**src/rtl/hdb_n_decoder_pkg.sv**
```systemverilog
// rtl/hdb_n_decoder_pkg.sv - line symbol encodings and symbol classes for the HDB-N receive path
package hdb_n_decoder_pkg;

    localparam logic [1:0] SYM_ZERO = 2'b00;
    localparam logic [1:0] SYM_POS  = 2'b01;
    localparam logic [1:0] SYM_NEG  = 2'b10;
    localparam logic [1:0] SYM_V    = 2'b11;

    typedef enum logic [1:0] {
        ZERO,
        MARK,
        VIOL,
        ILLEGAL
    } sym_class_e;

    // Polarity bit of a mark: 0 = positive, 1 = negative.
    function automatic logic sym_pol(input logic [1:0] sym);
        return sym == SYM_NEG;
    endfunction

endpackage

```
**src/rtl/hdb_n_decoder_if.sv**
```systemverilog
// rtl/hdb_n_decoder_if.sv - symbol input / decoded output bundle of the HDB-N decoder
interface hdb_n_decoder_if #(
    parameter int ERR_W = 8
) ();
    logic             in_valid;
    logic [1:0]       data_in;
    logic             err_clr;
    logic             out_valid;
    logic             data_out;
    logic             code_err;
    logic [ERR_W-1:0] err_cnt;

    modport master (
        output in_valid, data_in, err_clr,
        input  out_valid, data_out, code_err, err_cnt
    );

    modport slave (
        input  in_valid, data_in, err_clr,
        output out_valid, data_out, code_err, err_cnt
    );
endinterface

```
**src/rtl/hdb_sym_classify.sv**
```systemverilog
// rtl/hdb_sym_classify.sv - combinational classification of one line symbol against the last mark polarity
module hdb_sym_classify
    import hdb_n_decoder_pkg::*;
#(
    parameter bit LEGACY_V = 1'b0
) (
    input  logic [1:0] sym_i,
    input  logic       last_pol_i,
    input  logic       have_pol_i,
    output sym_class_e cls_o,
    output logic       pol_o,
    output logic       polarised_o
);

    always_comb begin
        cls_o       = ZERO;
        pol_o       = sym_pol(sym_i);
        polarised_o = 1'b0;
        case (sym_i)
            SYM_ZERO: cls_o = ZERO;
            SYM_POS, SYM_NEG: begin
                polarised_o = 1'b1;
                cls_o       = (have_pol_i && (pol_o == last_pol_i)) ? VIOL : MARK;
            end
            SYM_V:    cls_o = LEGACY_V ? VIOL : ILLEGAL;
        endcase
    end

endmodule

```
**src/rtl/hdb_n_decoder.sv**
```systemverilog
// rtl/hdb_n_decoder.sv - HDB-N decoder: V detection, substitution removal, code-violation flagging and counting
module hdb_n_decoder
    import hdb_n_decoder_pkg::*;
#(
    parameter int N        = 4,
    parameter bit LEGACY_V = 1'b0,
    parameter int ERR_W    = 8
) (
    input logic             clk,
    input logic             rst,
    hdb_n_decoder_if.slave  bus
);

    localparam int              CW  = $clog2(N + 1);
    localparam logic [CW-1:0]   N_C = CW'(N);

    logic [N-1:0]     dl_q, dl_d;
    logic             last_pol_q, have_pol_q, last_vpol_q, have_vpol_q;
    logic [CW-1:0]    zrun_q, zrun_d;
    logic [CW-1:0]    prime_q;
    logic             out_valid_q, data_out_q, code_err_q;
    logic [ERR_W-1:0] err_cnt_q;

    sym_class_e       cls;
    logic             pol, polarised;
    logic             is_zero, is_v, push, err;

    hdb_sym_classify #(
        .LEGACY_V (LEGACY_V)
    ) u_classify (
        .sym_i       (bus.data_in),
        .last_pol_i  (last_pol_q),
        .have_pol_i  (have_pol_q),
        .cls_o       (cls),
        .pol_o       (pol),
        .polarised_o (polarised)
    );

    always_comb begin
        is_zero = (cls == ZERO) || (cls == ILLEGAL);
        is_v    = (cls == VIOL);
        push    = (cls == MARK);
        // A V pushes 0 and wipes the N-1 older samples, so the whole line ends up zero.
        dl_d    = is_v ? '0 : {dl_q[N-2:0], push};
        zrun_d  = '0;
        if (is_zero) begin
            zrun_d = (zrun_q == N_C) ? zrun_q : zrun_q + 1'b1;
        end
        err = (cls == ILLEGAL)
            || (is_zero && (zrun_q == N_C - 1'b1))
            || (is_v && polarised && have_vpol_q && (pol == last_vpol_q));
    end

    always_ff @(posedge clk) begin
        if (rst) begin
            dl_q        <= '0;
            last_pol_q  <= 1'b0;
            have_pol_q  <= 1'b0;
            last_vpol_q <= 1'b0;
            have_vpol_q <= 1'b0;
            zrun_q      <= '0;
            prime_q     <= '0;
            out_valid_q <= 1'b0;
            data_out_q  <= 1'b0;
            code_err_q  <= 1'b0;
            err_cnt_q   <= '0;
        end else begin
            out_valid_q <= 1'b0;
            code_err_q  <= 1'b0;
            if (bus.in_valid) begin
                dl_q        <= dl_d;
                data_out_q  <= dl_q[N-1];
                out_valid_q <= (prime_q == N_C);
                if (prime_q != N_C) begin
                    prime_q <= prime_q + 1'b1;
                end
                zrun_q     <= zrun_d;
                code_err_q <= err;
                if (polarised) begin
                    last_pol_q <= pol;
                    have_pol_q <= 1'b1;
                    if (is_v) begin
                        last_vpol_q <= pol;
                        have_vpol_q <= 1'b1;
                    end
                end
            end
            if (bus.err_clr) begin
                err_cnt_q <= '0;
            end else if (bus.in_valid && err && (err_cnt_q != '1)) begin
                err_cnt_q <= err_cnt_q + 1'b1;
            end
        end
    end

    assign bus.out_valid = out_valid_q;
    assign bus.data_out  = data_out_q;
    assign bus.code_err  = code_err_q;
    assign bus.err_cnt   = err_cnt_q;

endmodule

```
**src/flat_wrapper.sv**
```systemverilog
// flat-port wrapper written by rule: the top's interface ports become plain ports
module hdb_n_decoder_flat import hdb_n_decoder_pkg::*;
#(
    parameter int N        = 4,
    parameter bit LEGACY_V = 1'b0,
    parameter int ERR_W    = 8
)
  (clk, rst, bus_in_valid, bus_data_in, bus_err_clr, bus_out_valid, bus_data_out, bus_code_err, bus_err_cnt);
  hdb_n_decoder_if #(.ERR_W(ERR_W)) bus_i ();
  input logic clk;
  input logic rst;
  input wire logic [$bits(bus_i.in_valid)-1:0] bus_in_valid;
  input wire logic [$bits(bus_i.data_in)-1:0] bus_data_in;
  input wire logic [$bits(bus_i.err_clr)-1:0] bus_err_clr;
  output wire logic [$bits(bus_i.out_valid)-1:0] bus_out_valid;
  output wire logic [$bits(bus_i.data_out)-1:0] bus_data_out;
  output wire logic [$bits(bus_i.code_err)-1:0] bus_code_err;
  output wire logic [$bits(bus_i.err_cnt)-1:0] bus_err_cnt;
  assign bus_i.in_valid = bus_in_valid;
  assign bus_i.data_in = bus_data_in;
  assign bus_i.err_clr = bus_err_clr;
  assign bus_out_valid = bus_i.out_valid;
  assign bus_data_out = bus_i.data_out;
  assign bus_code_err = bus_i.code_err;
  assign bus_err_cnt = bus_i.err_cnt;
  hdb_n_decoder #(.N(N), .LEGACY_V(LEGACY_V), .ERR_W(ERR_W)) u_core (.clk(clk), .rst(rst), .bus(bus_i));
endmodule
```
**config.mk**
```make
export PLATFORM = ihp-sg13g2
export DESIGN_NAME = hdb_n_decoder_flat
export DESIGN_NICKNAME = d
export VERILOG_FILES = /design/src/rtl/hdb_n_decoder_pkg.sv /design/src/rtl/hdb_n_decoder_if.sv /design/src/rtl/hdb_sym_classify.sv /design/src/rtl/hdb_n_decoder.sv /design/src/flat_wrapper.sv
export SDC_FILE = /design/constraint.sdc
export NUM_CORES = 1
export LEC_CHECK = 0
export BUFFER_PORTS_ARGS = -buffer_cell sg13g2_buf_4
export CAP_MARGIN = 20
export CORE_ASPECT_RATIO = 1.5
export CORE_UTILIZATION = 40
export DETAILED_ROUTE_END_ITERATION = 12
export PLACE_DENSITY = 0.63
export SLEW_MARGIN = 20
export SYNTH_ARGS = -nofsm -noshare
export SYNTH_HDL_FRONTEND = slang
export SYNTH_SLANG_ARGS = --single-unit
```
**constraint.sdc**
```tcl
create_clock -name clk -period 1.3 [get_ports clk]
set_clock_uncertainty 0.05 [all_clocks]
set_input_delay 0.26 -clock clk [delete_from_list [all_inputs] [get_ports clk]]
set_output_delay 0.26 -clock clk [all_outputs]
set_load 0.05 [all_outputs]
```
Word level (Yosys, flattened, before mapping) --
Index checks and enable logic that the tools add are counted.
Word-level totals: register bits after elaboration 25, input bits 6, output and inout bits 11, logic and storage cells 54
Operators by class: $add $sub $neg 3, equality and inequality tests 14, muxes and demuxes 6, bitwise gates (word level) 1, reduce and logical (&&, ||, !) cells 19
Operator list (count):
- $add 8x1->8 const B | 1
- $eq 2x2->1 const B | 4
- $ne 8x8->1 const B | 1
- $logic_and 1x1->1 | 7
- $add 3x1->3 const B | 2
- $eq 3x3->1 const B | 2
- $mux 3 | 2
- $pmux 2 s3 | 1
- $reduce_and 2->1 | 3
- $reduce_or 2->1 | 3
- $eq 2x1->1 const B | 2
- $logic_not 2->1 | 2
- $mux 4 | 1
- $eq 3x2->1 const B | 1
- $logic_or 1x1->1 | 3
- $ne 3x3->1 const B | 1
- $reduce_and 3->1 | 1
- $eq 1x1->1 | 2
- $mux 2 | 1
- $ne 2x2->1 const B | 1
- $mux 1 | 1
- $not 1->1 | 1

Logic depth before layout (Yosys ltp) --
word-level depth 12, mapped depth 8, gate-level depth less buffers 5

Hierarchy --
From an unflattened synthesis, not the netlist that was laid out.
Second synthesis, totals: cell total of the unflattened synthesis 145, area, all modules 2362.3 um^2
Modules (own cells, without submodules):
- hdb_n_decoder | instances 1, cells an instance 136, area an instance 2278.9 um^2
- hdb_sym_classify | instances 1, cells an instance 9, area an instance 83.5 um^2

Worst setup path after synthesis --
OpenSTA, ideal clock, no wires.
path type reg-to-reg, start point register u_core.err_cnt_q[2], in the netlist u_core.bus.err_cnt[2], end point register u_core.err_cnt_q[0], in the netlist u_core.bus.err_cnt[0], setup time 0.126 ns, data arrival time 0.984 ns, required time 1.124 ns, slack 0.140 ns, stages on the path, launching flop included 6, buffers on the path 0, clock period less this slack 1.160 ns, cell sequence dfrbpq_1 > nand4_1 > nor2_2 > nand3_1 > a21o_1 > a21oi_1
Between the ends: word-level cells in the longest chain between the ends 2
RTL lines:
- from (decl) | line hdb_n_decoder.sv:22 | logic [ERR_W-1:0] err_cnt_q;
- from (signal assigned) | line hdb_n_decoder.sv:91 | err_cnt_q <= err_cnt_q + 1'b1;
- $ne 8x8->1 | line hdb_n_decoder.sv:90 | end else if (bus.in_valid && err && (err_cnt_q != '1)) begin
- $logic_and 1x1->1 | line hdb_n_decoder.sv:90
Every way passes these cells. A chain may end at the register's enable or synchronous reset.

Worst setup path after layout --
start point register u_core.last_pol_q, end point register u_core.err_cnt_q[3], in the netlist u_core.bus.err_cnt[3]
Between the ends: word-level cells in the longest chain between the ends 11
RTL lines:
- from (decl) | line hdb_n_decoder.sv:18 | logic last_pol_q, have_pol_q, last_vpol_q, have_vpol_q;
- from (signal assigned) | line hdb_n_decoder.sv:80 | last_pol_q <= pol;
- $eq 1x1->1 (*) | line hdb_sym_classify.sv:23 | cls_o = (have_pol_i && (pol_o == last_pol_i)) ? VIOL : MARK;
- $logic_and 1x1->1 (*) | line hdb_sym_classify.sv:23
- $mux 2 (*) | line hdb_sym_classify.sv:23
- $pmux 2 s3 (*) | line hdb_sym_classify.sv:19 | case (sym_i)
- $eq 2x2->1 (tied with other cells) | line hdb_n_decoder.sv:40, hdb_n_decoder.sv:49
- $logic_or 1x1->1 / $logic_and 1x1->1 (equally long branches) | line hdb_n_decoder.sv:40, hdb_n_decoder.sv:51
- $logic_and 1x1->1, on equally long branches | line hdb_n_decoder.sv:50, hdb_n_decoder.sv:51
- $logic_or 1x1->1 / $logic_and 1x1->1 (equally long branches) | line hdb_n_decoder.sv:50, hdb_n_decoder.sv:51
- $logic_or 1x1->1 (*) | line hdb_n_decoder.sv:51 | || (is_v && polarised && have_vpol_q && (pol == last_vpol_q));
- $logic_and 1x1->1 (*) (2 in a row) | line hdb_n_decoder.sv:90
Every way passes the cells marked *; elsewhere a longest branch is shown, timed or not.

==> metrics <==
setup TNS after final layout=0 ps; clock latency on the worst-skew pair=190 ps; Cell Chain, Critical Path=and2_1 -> a22oi_1 -> o21ai_1 -> buf_2 -> buf_1 -> nand3_1 -> a21oi_1; most frequent cells in the layout=25 x dfrbpq_1, 25 x tiehi, 21 x buf_4; Post-Synthesis Cells=149; Mapped Area=2460 um^2; Hold Crit Class=input pin to register; clock sink count=25; crit path max-delay cell type=dfrbpq_1; sequential fraction of the synthesis area=0.497; Reg2Reg Setup Slack=110 ps; Final Max Tran Viols=0; hold-fix buffer count after cts=0; DRT iter0 DRCs=112; area leader, netlist=dfrbpq_1; DPL Wire Length=3010 um; port bufs=16; fraction of layout cells with a size suffix above 1=0.138; final core utilization=0.488; Total Power=1.48 mW; fin nets=208; Total Wirelength=3850 um; Slew @ Worst Pin=236 ps; RSZ-0062 raised after global routing=no; #FFs+latches synth=25; top cells by area, synth=dfrbpq_1 50%, a21oi_1 7.0%, nand3_1 4.1%; CTS tree=done; num tapcells=0; crit end category=register; Total GRT Usage=0.0434; ANT cells=0; Netlist cell types=33; Worst path max stage delay=240 ps; CP delay by family, top=buffers and inverters; hold slack=181 ps; H-tree levels=2; Final period util=0.912; via count=1158; Tmin final=1190 ps; Pwr Density=505 nW/um^2; share of the synthesized area in the top cell type=0.497; DRC violations left=0; Bufs on Longest Clock Path=2; Data required, critical path=1310 ps; core area=5990 um^2; status=completed; CP Max Fanout=8; Syn Area/Cell=16.5 um^2; remaining global-route overflow=0; CP Class=register to register; DIE HEIGHT=131 um; Num CTS Buffers=5; DIE AREA=13000 um^2; Hold Violations, Final=0; Slew headroom=0.906; Startpoint Class=register; Clock transition at path regs=50 ps; worst ir drop on vdd=2.46 mV; Crit path buffers/inverters=2; leakage power=202 nW; clk root buf=buf_4; f_max=843 MHz; RePlAce Congestion=0.465; max-capacitance violation count=0; largest net degree at the start of global routing=9; Ys Warns=1; # IOs=17; routed vias/inst=5.70; critical path arrival=1200 ps; Row Count=25; initial antenna violation count=0; first-pass GRT wire length=6180 um; DRT antenna net count=0; number of global-route vias before repair=1055; max-fanout violation count=0; chip width=99.1 um; per-cell routed wire length=19.0 um; Initial Util=0.411; Area Overhead vs Synth=18.7%; TritonRoute pass-1 iters=4; Setup-failing EPs final=0
[final cells by class]
cell class | count | area [um^2]
repair buffers | 30 | 336
fillers | 364 | 3060
inverters | 10 | 54.4
tie cells | 25 | 181
clock buffers | 5 | 72.6
clock inverters | 3 | 16.3
multi-input cells | 105 | 1040
flip-flops and latches | 25 | 1220
[sequential cells by signal, indices dropped and copies added, names as in the netlist, 3 cells and up]
signal / cells
u_core.bus.err_cnt: 8
u_core.prime_q: 3
u_core.zrun_q: 3
u_core.dl_q: 4
[final timing paths]
path                           end  cells past startpoint              start
max reg2reg  u_core.bus.err_cnt[3]                      7  u_core.last_pol_q
min            u_core.bus.data_out                      2                rst
min reg2reg    u_core.bus.data_out                      2     u_core.dl_q[3]
max          u_core.bus.err_cnt[3]                      7  u_core.last_pol_q
[kinds of logic (layout without fill, tap and decap cells)]
group | count (synthesis) | in the layout | synth area share
simple gates | 66 | 66 | 0.248
compound gates | 33 | 33 | 0.136
flops | 25 | 25 | 0.497
buf+inv | 18 | 48 | 0.0781
xor+xnor | 4 | 4 | 0.0236
mux | 2 | 2 | 0.0147
other cells | 1 | 25 | 0.00295
[worst register-to-register path, stage delays in order (launching register included)]
cell	delay [ps]
dfrbpq_1	240
and2_1	120
a22oi_1	60
o21ai_1	90
buf_2	120
buf_1	150
nand3_1	130
a21oi_1	100
[per-layer routing]
metal,vias to the layer above,wire length [um],GRT usage
Metal5,-,0,0
Metal4,0,88,0
Metal3,26,1420,0.0580
Metal2,521,2340,0.122
Metal1,611,-,-
[metrics by stage]
stage	cells	setup WS [ps]	instance area, um^2
after CTS	199	14.8	2890
after floorplan	173	140	2640
final	203	114	2920
after detailed placement	191	-79.1	2800
after global routing	203	25.2	2920
after global placement	191	21.3	2800
[cells in the mapped netlist]
library cell / instances
dfrbpq_1: 25
a21oi_1: 19
nor2_1: 12
nand2_1: 11
nand3_1: 11
inv_1: 10
a21o_1: 5
and2_1: 5
nor2b_1: 4
o21ai_1: 4
a22oi_1: 3
buf_1: 3
nor3_1: 3
nor4_1: 3
or2_1: 3
xor2_1: 3
a221oi_1: 2
and4_1: 2
buf_8: 2
mux2_1: 2
nand2b_1: 2
nand4_1: 2
nor2_2: 2
nor3_2: 2
and3_1: 1
and3_2: 1
buf_16: 1
buf_2: 1
buf_4: 1
nand3b_1: 1
nor2b_2: 1
tiehi: 1
xnor2_1: 1
[where the power goes]
| part | switching [mW] | internal (mW) | total, mW |
|---|---|---|---|
| combinational | 0.0540 | 0.0374 | 0.0914 |
| clock | 0.164 | 0.149 | 0.313 |
| sequential | 0.0111 | 1.06 | 1.07 |
[what timing repair did]
item                                    4_1_cts  5_1_grt
setup buffers                                 0        4
endpoints found under the hold margin         0        0
endpoints found under the setup margin        0        4
resized for setup                             0        0
(Power assumes the default switching activity.)
